--- config.mk ---
export PLATFORM = asap7
export DESIGN_NAME = uart_tx_fifo_gen
export DESIGN_NICKNAME = d
export VERILOG_FILES = /design/src/rtl/uart_tx_fifo_gen.sv
export SDC_FILE = /design/constraint.sdc
export NUM_CORES = 1
export LEC_CHECK = 0
export ABC_AREA = 1
export BUFFER_PORTS_ARGS = -buffer_cell BUFx2_ASAP7_75t_R
export CAP_MARGIN = 20
export CORE_AREA = 1 1 16.1 16.3
export CORNER = TC
export DETAILED_ROUTE_END_ITERATION = 16
export DIE_AREA = 0 0 17.1 17.3
export GPL_TIMING_DRIVEN = 1
export PLACE_DENSITY = 0.76
export SLEW_MARGIN = 0
export SYNTH_ARGS = -nofsm -noshare
export SYNTH_HDL_FRONTEND = slang
export SYNTH_SLANG_ARGS = --single-unit
--- constraint.sdc ---
# times in ps, capacitances in fF
create_clock -name clk -period 355 [get_ports clk]
set_input_delay 17.75 -clock clk [delete_from_list [all_inputs] [get_ports clk]]
set_output_delay 17.75 -clock clk [all_outputs]
set_load 1 [all_outputs]
--- src/rtl/uart_tx_fifo_gen.sv ---
// uart_tx_fifo_gen: transmit FIFO feeding a 5-8 bit UART frame engine paced by xmit_pulse.
// Defining UART_TX_BREAK_EN adds the send_break port and line-break hold logic.
module uart_tx_fifo_gen #(
    parameter int FIFO_DEPTH = 16,
    localparam int CW = $clog2(FIFO_DEPTH) + 1
) (
    input  logic          clk,
    input  logic          reset,
    input  logic          xmit_pulse,
    input  logic          wr_en,
    input  logic [7:0]    wr_data,
    input  logic [1:0]    data_len,
    input  logic          parity_en,
    input  logic          odd_n_even,
    input  logic          stop2,
`ifdef UART_TX_BREAK_EN
    input  logic          send_break,
`endif
    output logic          tx,
    output logic          txrdy,
    output logic          tx_empty,
    output logic [CW-1:0] fifo_count,
    output logic          overflow
);

    // state  | meaning
    // IDLE   | line idle (or held low during a break), waiting for data
    // START  | start bit on the line
    // DATA   | data bit bit_cnt on the line
    // PARITY | parity bit on the line
    // STOP1  | first stop bit on the line
    // STOP2  | second stop bit on the line
    typedef enum logic [2:0] {
        ST_IDLE, ST_START, ST_DATA, ST_PARITY, ST_STOP1, ST_STOP2
    } state_t;

    localparam int AW = $clog2(FIFO_DEPTH);

    logic [7:0]    mem_q [FIFO_DEPTH];
    logic [AW-1:0] wr_ptr_q, wr_ptr_d, rd_ptr_q, rd_ptr_d;
    logic [CW-1:0] count_q, count_d;
    logic          overflow_q, overflow_d;

    state_t        state_q, state_d;
    logic          tx_q, tx_d;
    logic [7:0]    shift_q, shift_d;
    logic [2:0]    bit_cnt_q, bit_cnt_d;
    logic [1:0]    len_q, len_d;
    logic          par_en_q, par_en_d;
    logic          parity_q, parity_d;
    logic          stop2_q, stop2_d;

    logic          fifo_empty, fifo_full, wr_accept, pop_allowed, do_pop, frame_end;
    logic [7:0]    head_word, data_mask;
    logic          head_parity;
    logic [2:0]    last_bit;

    assign fifo_empty  = (count_q == '0);
    assign fifo_full   = (count_q == CW'(FIFO_DEPTH));
    assign wr_accept   = wr_en && !fifo_full;
`ifdef UART_TX_BREAK_EN
    assign pop_allowed = xmit_pulse && !fifo_empty && !send_break;
`else
    assign pop_allowed = xmit_pulse && !fifo_empty;
`endif

    assign head_word   = mem_q[rd_ptr_q];
    assign data_mask   = 8'hFF >> (2'd3 - data_len);
    assign head_parity = (^(head_word & data_mask)) ^ odd_n_even;
    assign last_bit    = {1'b0, len_q} + 3'd4;

    always_comb begin
        state_d   = state_q;
        tx_d      = tx_q;
        shift_d   = shift_q;
        bit_cnt_d = bit_cnt_q;
        len_d     = len_q;
        par_en_d  = par_en_q;
        parity_d  = parity_q;
        stop2_d   = stop2_q;
        do_pop    = 1'b0;
        frame_end = 1'b0;
        if (xmit_pulse) begin
            case (state_q)
                ST_IDLE: begin
`ifdef UART_TX_BREAK_EN
                    // leaving a break costs one full high bit before the next frame
                    if (send_break)  tx_d = 1'b0;
                    else if (!tx_q)  tx_d = 1'b1;
                    else             do_pop = pop_allowed;
`else
                    do_pop = pop_allowed;
`endif
                end
                ST_START: begin
                    tx_d      = shift_q[0];
                    shift_d   = shift_q >> 1;
                    bit_cnt_d = 3'd0;
                    state_d   = ST_DATA;
                end
                ST_DATA: begin
                    if (bit_cnt_q == last_bit) begin
                        if (par_en_q) begin
                            tx_d    = parity_q;
                            state_d = ST_PARITY;
                        end else begin
                            tx_d    = 1'b1;
                            state_d = ST_STOP1;
                        end
                    end else begin
                        tx_d      = shift_q[0];
                        shift_d   = shift_q >> 1;
                        bit_cnt_d = bit_cnt_q + 3'd1;
                    end
                end
                ST_PARITY: begin
                    tx_d    = 1'b1;
                    state_d = ST_STOP1;
                end
                ST_STOP1: begin
                    if (stop2_q) begin
                        tx_d    = 1'b1;
                        state_d = ST_STOP2;
                    end else begin
                        frame_end = 1'b1;
                    end
                end
                ST_STOP2: frame_end = 1'b1;
                default: begin
                    tx_d    = 1'b1;
                    state_d = ST_IDLE;
                end
            endcase
        end
        if (frame_end) begin
            state_d = ST_IDLE;
`ifdef UART_TX_BREAK_EN
            tx_d    = !send_break;
`endif
            do_pop  = pop_allowed;
        end
        // pop loads the head word and freezes the frame format until the next pop
        if (do_pop) begin
            state_d  = ST_START;
            tx_d     = 1'b0;
            shift_d  = head_word;
            len_d    = data_len;
            par_en_d = parity_en;
            parity_d = head_parity;
            stop2_d  = stop2;
        end
    end

    always_comb begin
        wr_ptr_d   = wr_accept ? wr_ptr_q + AW'(1) : wr_ptr_q;
        rd_ptr_d   = do_pop ? rd_ptr_q + AW'(1) : rd_ptr_q;
        overflow_d = wr_en && fifo_full;
        case ({wr_accept, do_pop})
            2'b10:   count_d = count_q + CW'(1);
            2'b01:   count_d = count_q - CW'(1);
            default: count_d = count_q;
        endcase
    end

    always_ff @(posedge clk) begin
        if (wr_accept) mem_q[wr_ptr_q] <= wr_data;
    end

    always_ff @(posedge clk) begin
        if (reset) begin
            wr_ptr_q   <= '0;
            rd_ptr_q   <= '0;
            count_q    <= '0;
            overflow_q <= 1'b0;
            state_q    <= ST_IDLE;
            tx_q       <= 1'b1;
            shift_q    <= '0;
            bit_cnt_q  <= '0;
            len_q      <= '0;
            par_en_q   <= 1'b0;
            parity_q   <= 1'b0;
            stop2_q    <= 1'b0;
        end else begin
            wr_ptr_q   <= wr_ptr_d;
            rd_ptr_q   <= rd_ptr_d;
            count_q    <= count_d;
            overflow_q <= overflow_d;
            state_q    <= state_d;
            tx_q       <= tx_d;
            shift_q    <= shift_d;
            bit_cnt_q  <= bit_cnt_d;
            len_q      <= len_d;
            par_en_q   <= par_en_d;
            parity_q   <= parity_d;
            stop2_q    <= stop2_d;
        end
    end

    assign tx         = tx_q;
    assign txrdy      = !fifo_full;
    assign tx_empty   = fifo_empty && (state_q == ST_IDLE);
    assign fifo_count = count_q;
    assign overflow   = overflow_q;

endmodule

# --- After elaboration in Yosys (flattened, before gate mapping) ---
# Memories as Yosys holds them, arrays and structs flattened. A register that Yosys moved wholly into a read port is not among the register bits.
# Cells that the tools add are included.
classes:
  n_reduce_logical: 21
  add_sub_neg: 7
  muxes: 30
  bitwise: 3
  shift: 1
  eq_ne: 18
ops:
  columns: ["operator", "n"]
  rows:
  - ["8-bit 2-to-1 mux", 3]
  - ["8-bit one-hot mux with 2 select lines", 1]
  - ["1-bit 2-to-1 mux", 15]
  - ["3-bit one-hot mux with 5 select lines", 1]
  - ["3-bit 2-to-1 mux", 4]
  - ["5-bit one-hot mux with 2 select lines", 1]
  - ["3-bit AND reduction", 3]
  - ["4-bit by 1-bit adder with 4-bit output, second input constant", 2]
  - ["8-bit bitwise AND", 1]
  - ["4-bit 2-to-1 mux", 2]
  - ["4-bit inequality test, second input constant", 2]
  - ["4-bit AND reduction", 2]
  - ["8-bit XOR reduction", 1]
  - ["8-bit by 2-bit right shift with 8-bit output, first input constant", 1]
  - ["3-bit by 2-bit == test with 1-bit output, second input constant", 2]
  - ["3-bit == test, second input constant", 2]
  - ["2-bit inequality test, second input constant", 3]
  - ["3-bit inequality test, second input constant", 2]
  - ["3-bit one-hot mux with 2 select lines", 1]
  - ["2-bit nonzero test", 3]
  - ["3-bit nonzero test", 2]
  - ["5-bit by 1-bit adder with 5-bit output, second input constant", 1]
  - ["5-bit == test, second input constant", 1]
  - ["5-bit logical NOT", 1]
  - ["19 further kinds", 23]
word_totals:
  input_bits: 17
  memories: 1
  ff_bits: 34
  out_inout_bits: 9
  ram_bits: 128
  word_cells: 94
memory_table:
  columns: ["name", "words", "word_bits", "read_ports", "rd_clocked_by_memory_dff", "write_ports", "line", "source"]
  rows:
  - ["mem_q", 16, 8, 1, 1, 1, "39", "logic [7:0] mem_q [FIFO_DEPTH];"]

# --- Logic depth before layout (Yosys ltp) ---
# Gate-level depths: netlist of the first run.
depth:
  word_depth: 8
  ltp_mapped: 15
  depth_no_buf: 14

# --- Worst setup path before layout of the first run ---
# No wires, ideal clock.
synth_path:
  kind: "register to register"
  from: "register state_q[0]"
  to: "register count_q[3] (netlist: fifo_count[3])"
  slack_ps: -55.9
  t_arrival_ps: 392.8
  path_stages_with_launch: 15
  synth_period_minus_slack_ps: 410.9
  path_buffers: 0
  setup_ps: 18.1
  required_time_ps: 336.9
  path_cell_list: "DFFHQNx1 INVx1 AND3x1 AO21x1 NOR2x1 NOR2x2 NAND2x1 INVx1 FAx1 INVx1 FAx1 XNOR2x2 NOR2x1 AO21x1 OA21x2"
synth_via:
  elab_chain_cells: 6
  word_cells_on_any_way: 12
  classes_between: "eq/ne (4); mux (6); reduce/logical (2)"
synth_rtl:
  columns: ["element", "line", "source"]
  rows:
  - ["start: declaration", "44", "state_t state_q, state_d;"]
  - ["start signal: assignment", "188", "state_q <= state_d;"]
  - ["3-bit == test / 3-bit logical NOT (equally long branches)", "84", "case (state_q)"]
  - ["1-bit one-hot mux with 2 select lines / 1-bit 2-to-1 mux (equally long branches)", "84", null]
  - ["1-bit 2-to-1 mux", "83", "if (xmit_pulse) begin"]
  - ["1-bit 2-to-1 mux *", "135", "if (frame_end) begin"]
  - ["2-bit by 1-bit == test with 1-bit output / 2-bit == test (equally long branches)", "158", "case ({wr_accept, do_pop})"]
  - ["5-bit one-hot mux with 2 select lines / 2-bit nonzero test (equally long branches)", null, null]
  - ["end signal: assignment", "186", "count_q <= count_d;"]
  - ["end: declaration", "41", "logic [CW-1:0] count_q, count_d;"]
# Every way passes the cells marked *; elsewhere a longest branch is shown, timed or not.
# A chain may end at the register's enable or synchronous reset.

# --- Worst setup path after layout of the first run ---
# Same ends and word-level chain as after synthesis.

==> impl_metrics.yaml, run 1 <==
grt:
  groute.usage.overall: 0.102
  grt_start_max_net_pins: 46
  wire_length_of_the_first_global_routing_pass_mm: 3.91
  grt_pass1_vias: 7634
  grt_overflow: 0
timing:
  final-max-slew-violation-count: 0
  timing.slew.headroom: 0.456
  min_period_over_period: 1.04
  timing.fmax_mhz: 2700
  rsz0062_at_grt: "true"
  tightestPinTransition_ps: 174
  final_critical_path_setup_slack_ps: -15.3
  worst_hold_slack_ps: 4.80
  totalNegativeSetupSlack_ps: -15.3
  fin_crit_ps: 370
  hold_violations: 0
  final_number_of_setup_violating_endpoints: 1
  fin_worst_skew_ps: 7.47
route:
  wl_m3_mm: 1.26
  wl_m2_um: 984
  drc: 0
  antenna_violating_nets_post_route: 0
  initialDrtViolationCount: 110
  route.vias.total: 8573
  wl_mm: 2.47
  m4_length_um: 202
  via_per_inst: 7.33
  routed_wire_length_per_instance_um: 2.11
  detailed_routing_iteration_count_for_the_pre_antenna_repair_pass: 4
critical_path:
  crit_family: "simple AND/OR/NAND/NOR gates"
  critical-path-max-stage-delay_ps: 62
  worstSetupEndpointType: "flip-flop"
  critical_path_arrival_ps: 441
  timing.critical_path.cells: "INVx2, AND3x1, AO21x1, NOR2x1, NOR2x2, NAND2x2, INVx3, FAx1, INVx1, FAx1, XNOR2x2, NOR2x1, AO21x1, OA21x2"
  critical_path.slowest_cell: "DFFHQNx1"
  worstPathBufferInverterCount: 3
  timing.setup.critical_path_class: "reg -> reg"
  worst_setup_path_start_kind: "flip-flop"
  cp_max_fo: 3
  critPathRequiredTime_ps: 426
clocking:
  numClockSinks: 166
  clk_root_buffer_cell: "BUFx4"
  tritoncts.num_buffers: 17
  clkSlewWorstSetupHoldPaths_ps: 18
  latest_clock_arrival_within_the_worst_skew_pair_ps: 88
  tritoncts_clock_tree: "built"
  cts_max_path_buffers: 2
  cts.htree.levels: 4
cells_and_area:
  post-route-cell-area_um2: 141
  final_cell_mix: "NAND2x1 (169), DFFHQNx1 (164), OA21x2 (113)"
  net_count_final: 1064
  layout_commonest_cell: "NAND2x1"
  fill_cells: 1106
  fraction_of_layout_cells_with_a_size_suffix_above_1: 0.313
  layout-area-overhead-vs-synth_pct: 12.0
  antenna_cells_inserted: 0
placed_design:
  final_weighted_congestion_of_routability_driven_global_placement: 0.547
  place_hpwl_mm: 1.58
  io_buffer_count: 25
  placed_cell_area_um2: 129
die:
  floorplan.die_area_um2: 296
  fp.dieH_um: 17.3
  initial_core_util: 0.551
  die_x_um: 17.1
  core-area_um2: 228
  std_cell_rows: 56
  ioPinCount: 26
power_and_ir_drop:
  power_per_standard_cell_area_nw_per_um2: 17300
  power_uw: 2430
  p_leak_uw: 0.134
  vdd.ir_drop.worst_mv: 6.23
yosys:
  yosys_warnings: 1
  postSynthAreaPerCell_um2: 0.130
  ys_dominant_reg_cell: "DFFHQNx1"
  seq_area_frac_synth: 0.386
  syn_area_um2: 126
  postSynthCellCount: 966
  ys_seq_elements: 166
  synth_fp_nets: 985
  postSynth.asyncResetShare: 0
  post_synth_num_cell_types: 38
min_path:
  min_path_type: "in -> reg"
run_status:
  result_of_the_run: "complete, but fails checks"
  failed_checks: "setup timing"
job:
  maxCapViolations: 0
==> metrics by stage <==
stage / instances / utilization / setup slack [ps]
floorplan: 966 / - / -34.3
global placement: 1091 / 0.565 / -10.3
detailed placement: 1091 / 0.565 / -15.8
CTS: 1163 / 0.613 / -15.8
global route: 1170 / 0.617 / -30.7
finish: 1170 / 0.617 / -15.3
==> worst min-delay path: cells and delay by family <==
kind | cells | cell delay, ps
compound gates | 4 | 49
buf+inv | 1 | 19
simple gates | 1 | 18
==> sequential cells by signal, summed over array words and instances, names as in the netlist, named ones only <==
register and count:
stop2_q 1, bit_cnt_q 3, wr_ptr_q 4, rd_ptr_q 4, state_q 3, par_en_q 1, overflow 1, mem_q 128
tx 1, len_q 2, shift_q 8, fifo_count 5, parity_q 1
==> cells in the mapped netlist, types with 3 or more instances <==
master / n / area [µm²]
AND2x2: 23 / 2.01
AND3x1: 44 / 3.85
AO21x1: 94 / 8.22
AOI211x1: 4 / 0.700
AOI21x1: 86 / 10.0
AOI221x1: 3 / 0.612
BUFx12f: 8 / 2.10
BUFx2: 18 / 1.31
BUFx3: 24 / 2.10
BUFx4f: 3 / 0.350
BUFx6f: 5 / 0.729
DFFHQNx1: 166 / 48.4
INVx1: 64 / 2.80
INVx2: 3 / 0.175
NAND2x1: 170 / 14.9
NAND2x2: 10 / 1.46
NAND3x1: 4 / 0.642
NOR2x1: 49 / 4.29
NOR2x2: 3 / 0.437
OA211x2: 8 / 0.933
OA21x2: 113 / 11.5
OAI21x1: 37 / 4.32
OR3x1: 3 / 0.262
XNOR2x2: 3 / 0.481
XOR2x1: 3 / 0.525
==> area by class of cell <==
cell class	instances	area [µm²]	area share
Timing Repair inverter	1	0.0875	0.000622
Clock inverter	13	3.97	0.0282
Tap cell	112	3.27	0.0232
Clock buffer	19	4.01	0.0285
Inverter	70	3.38	0.0241
Sequential cell	166	48.4	0.345
Multi-Input combinational cell	670	67.1	0.477
Timing Repair Buffer	119	10.3	0.0732
==> layer usage <==
layer,part of all wire,track usage,up-vias
M1,-,-,3359
M6,0,0,0
M5,0.0085,0.0138,0
M3,0.51,0.213,452
M4,0.082,0.0210,29
M7,0,0,-
M2,0.40,0.245,4733
==> cells by family after synthesis <==
logic type	synth area share
xor+xnor	0.00929
fa+ha+maj	0.00325
flops	0.386
buf+inv	0.0807
compound gates	0.293
simple gates	0.229
==> worst paths after layout <==
check                           startpoint             to  slack (ps)  cells after the start
worst min-delay path            odd_n_even       parity_q           5                      6
worst max-delay path            state_q[0]  fifo_count[3]         -15                     14
worst min register to register    len_q[1]       len_q[1]          58                      1
worst max register to register  state_q[0]  fifo_count[3]         -15                     14
==> power breakdown <==
part	total [µW]	switching (µW)	internal, µW
logic	1070	582	492
clock network	527	260	267
registers	828	80.2	748
==> what timing repair did <==
item                                    CTS  global route
setup buffers                             0             2
hold buffers                             40             3
cloned                                    0             2
hold endpoints to repair                145            20
endpoints found under the setup margin    2            25
resized for setup                         1             7
pin swaps                                 0             1
No activity file was read; power rests on OpenSTA's default activity.
==> inputs of run 2 (changes only) <==
ABC_AREA = default   (was 1)
CORE_AREA = 1 1 19.4 19.6   (was 1 1 16.1 16.3)
DIE_AREA = 0 0 20.4 20.6   (was 0 0 17.1 17.3)
PLACE_DENSITY = 0.53   (was 0.76)
==> run 2 against run 1 <==
  * The run still ends with setup timing unresolved
  * Flip-flop and latch count did not move
  * Critical path depth decreased by 4
  * Sequential power grew 3.4%
  * Register-to-register slack barely moved
  * Global-route usage decreased by 3.1 points
  * Total power down 6.3%
  * Synthesized cell count shrank 4.8%
  * Design area decreased by 7.3%
  * Combinational power decreased by 17%
==> impl_metrics.yaml, run 2 <==
critical_path:
  critPathRequiredTime_ps: 433
  cp_max_fo: 26
  worst_setup_path_start_kind: "flip-flop"
  crit_family: "compound AO/OA/AOI/OAI gates"
  timing.critical_path.cells: "BUFx6f, NAND2x1, OA211x2, OA33x2, AND2x2, XNOR2x2, XNOR2x1, XNOR2x1, NAND2x1, OA211x2"
  worstSetupEndpointType: "flip-flop"
  ff2ff_setup_slack_ps: -14
  worstPathBufferInverterCount: 1
  critical_path.slowest_cell: "DFFHQNx3"
  ff2ff_path_depth: 10
  timing.setup.critical_path_class: "reg -> reg"
  critical_path_arrival_ps: 448
  critical-path-max-stage-delay_ps: 77
  worst_r2r_endpoint: "parity_q"
die:
  fp.dieH_um: 20.6
  floorplan.die_area_um2: 420
  die_x_um: 20.4
  initial_core_util: 0.347
  std_cell_rows: 68
  core-area_um2: 337
  ioPinCount: 26
run_status:
  result_of_the_run: "complete, but fails checks"
  failed_checks: "setup timing"
yosys:
  post_synth_main_area_contributors: "DFFHQNx1 (41%), NOR2x1 (10%), AO21x1 (9.9%), NAND2x1 (8.4%), OA211x2 (6.4%)"
  postSynthAreaPerCell_um2: 0.127
  netlist.top_cell.by_area: "DFFHQNx1"
  syn_area_um2: 117
  top_cells_by_count_synth: "DFFHQNx1 (166), NOR2x1 (135), AO21x1 (132)"
  ys_seq_elements: 166
  post_synth_num_cell_types: 34
  postSynth.asyncResetShare: 0
  ys_dominant_reg_cell: "DFFHQNx1"
  post-synth-top-count-cell: "DFFHQNx1"
  area_fraction_of_the_dominant_cell_type_after_synthesis: 0.414
  seq_area_frac_synth: 0.414
  postSynthCellCount: 920
  synth_fp_nets: 939
  yosys_warnings: 1
power_and_ir_drop:
  power.share.combinational: 0.388
  power_per_standard_cell_area_nw_per_um2: 17500
  power_frac_clock: 0.236
  p_leak_uw: 0.122
  internal-power_uw: 1550
  swShare: 0.319
  seqPwrFrac: 0.376
  net-switching-power_uw: 726
  vdd.ir_drop.worst_mv: 4.92
clocking:
  numClockSinks: 166
  tritoncts_clock_tree: "built"
  latest_clock_arrival_within_the_worst_skew_pair_ps: 88
  tritoncts.num_buffers: 17
  clkSlewWorstSetupHoldPaths_ps: 17
  clk_root_buffer_cell: "BUFx4"
  cts.htree.levels: 4
  cts_max_path_buffers: 2
cells_and_area:
  top_register: "mem_q"
  post-route-cell-area_um2: 130
  final_cell_mix: "DFFHQNx1 (165), NOR2x1 (135), AO21x1 (132)"
  flip_flop_count_of_the_largest_register_all_copies_and_words_added: 128
  layout_commonest_cell: "DFFHQNx1"
  layout-area-overhead-vs-synth_pct: 11.5
  net_count_final: 999
  fraction_of_layout_cells_with_a_size_suffix_above_1: 0.306
  antenna_cells_inserted: 0
  post-route-util: 0.387
timing:
  min_period_over_period: 1.04
  worst_hold_slack_ps: 4.78
  hold_violations: 0
  final_critical_path_setup_slack_ps: -14.5
  final_number_of_setup_violating_endpoints: 1
  timing.fmax_mhz: 2710
  rsz0062_at_grt: "true"
  tightestPinTransition_ps: 96.6
  final-max-slew-violation-count: 0
  totalNegativeSetupSlack_ps: -14.5
  timing.slew.headroom: 0.698
  fin_crit_ps: 369
  fin_worst_skew_ps: 7.13
route:
  m4_length_um: 126
  maxUsedRoutingLayer: "M5"
  via_per_inst: 6.83
  wl_m2_mm: 1.11
  route.vias.total: 7709
  wl_mm: 2.41
  antenna_violating_nets_post_route: 0
  routed_wire_length_per_instance_um: 2.13
  initialDrtViolationCount: 237
  wl_m3_mm: 1.13
  detailed_routing_iteration_count_for_the_pre_antenna_repair_pass: 4
  drc: 0
placed_design:
  dp_slack_ps: -8.70
  io_buffer_count: 25
  placed_cell_area_um2: 121
  place_hpwl_mm: 1.65
  final_weighted_congestion_of_routability_driven_global_placement: 0.555
job:
  maxCapViolations: 0
min_path:
  min_path_type: "in -> reg"
  whs_endpoint: "bit_cnt_q[1]"
  timing.hold.worst.start: "reset"
  worstHoldPathCells: 5
grt:
  wire_length_of_the_first_global_routing_pass_mm: 3.73
  grt_pass1_vias: 6944
  groute.usage.overall: 0.0706
  grt_overflow: 0
  grt_start_max_net_pins: 29
-- run 2: cell count changes after synthesis, sizes merged, moves of 8 or more --
cell,previous run,this run
OAI21,37,6
OA21,113,31
OR3,3,14
AND4,2,11
NOR2,52,135
NAND2,180,112
INV,70,81
BUF,60,71
AO33,0,8
OA211,8,64
AOI21,86,4
AND3,45,20
AO21,94,132
OA33,0,9
-- run 2: power by group through the flow --
stage / sequential [µW] / combinational, µW / clock [µW]
2_1_floorplan: 862 / 763 / 0
3_3_place_gp: 877 / 863 / 0
3_5_place_dp: 875 / 865 / 0
4_1_cts: 857 / 882 / 543
5_1_grt: 862 / 928 / 560
6_report: 856 / 883 / 537
-- run 2: cells by family after synthesis --
family	share of synthesized area
buffers and inverters	0.0832
DFF	0.414
adders and majority gates	0.00349
xor gates and xnor gates	0.0225
AOI/OAI and AO/OA	0.226
and+or+nand+nor	0.250
-- run 2: worst max path at each step --
stage          slack, ps            end           from  cells after the start
2_1_floorplan        -13  fifo_count[3]  fifo_count[3]                     10
3_3_place_gp          -8       parity_q      flip-flop                     11
3_5_place_dp          -9       parity_q      flip-flop                     10
4_1_cts              -13       parity_q      flip-flop                     10
5_1_grt              -22       parity_q      flip-flop                     10
6_report             -14       parity_q      flip-flop                     10
-- run 2: tightest hold or removal path: cells and delay by family --
family                 cells  cell delay (ps)
AO/OA/AOI/OAI              1               10
buffers and inverters      4               75
-- run 2: what timing repair did --
item / in CTS / in global routing
resized for setup: 1 / 1
pin swaps: 0 / 6
setup endpoints to repair: 1 / 2
setup buffers: 0 / 1
hold buffers: 39 / 1
endpoints found under the hold margin: 145 / 1
-- run 2: cell type report --
cell class,instances,area (µm²)
Fill cell,1656,207
Clock inverter,6,0.569
Sequential cell,166,48.4
Timing Repair Buffer,112,9.49
Tap cell,136,3.97
Inverter,81,3.59
Multi-Input combinational cell,602,59.0
Clock buffer,26,5.29
-- run 2: routing by layer --
layer | up-vias | GRT usage
M2 | 4226 | 0.176
M7 | - | 0
M6 | 0 | 0
M3 | 264 | 0.135
M1 | 3181 | -
M4 | 38 | 0.0185
M5 | 0 | 0.0152
-- run 2: through the flow --
stage	total power, µW	instances
global placement	1740	1056
CTS	2280	1127
floorplan	1630	920
global route	2350	1129
finish	2280	1129
detailed placement	1740	1056
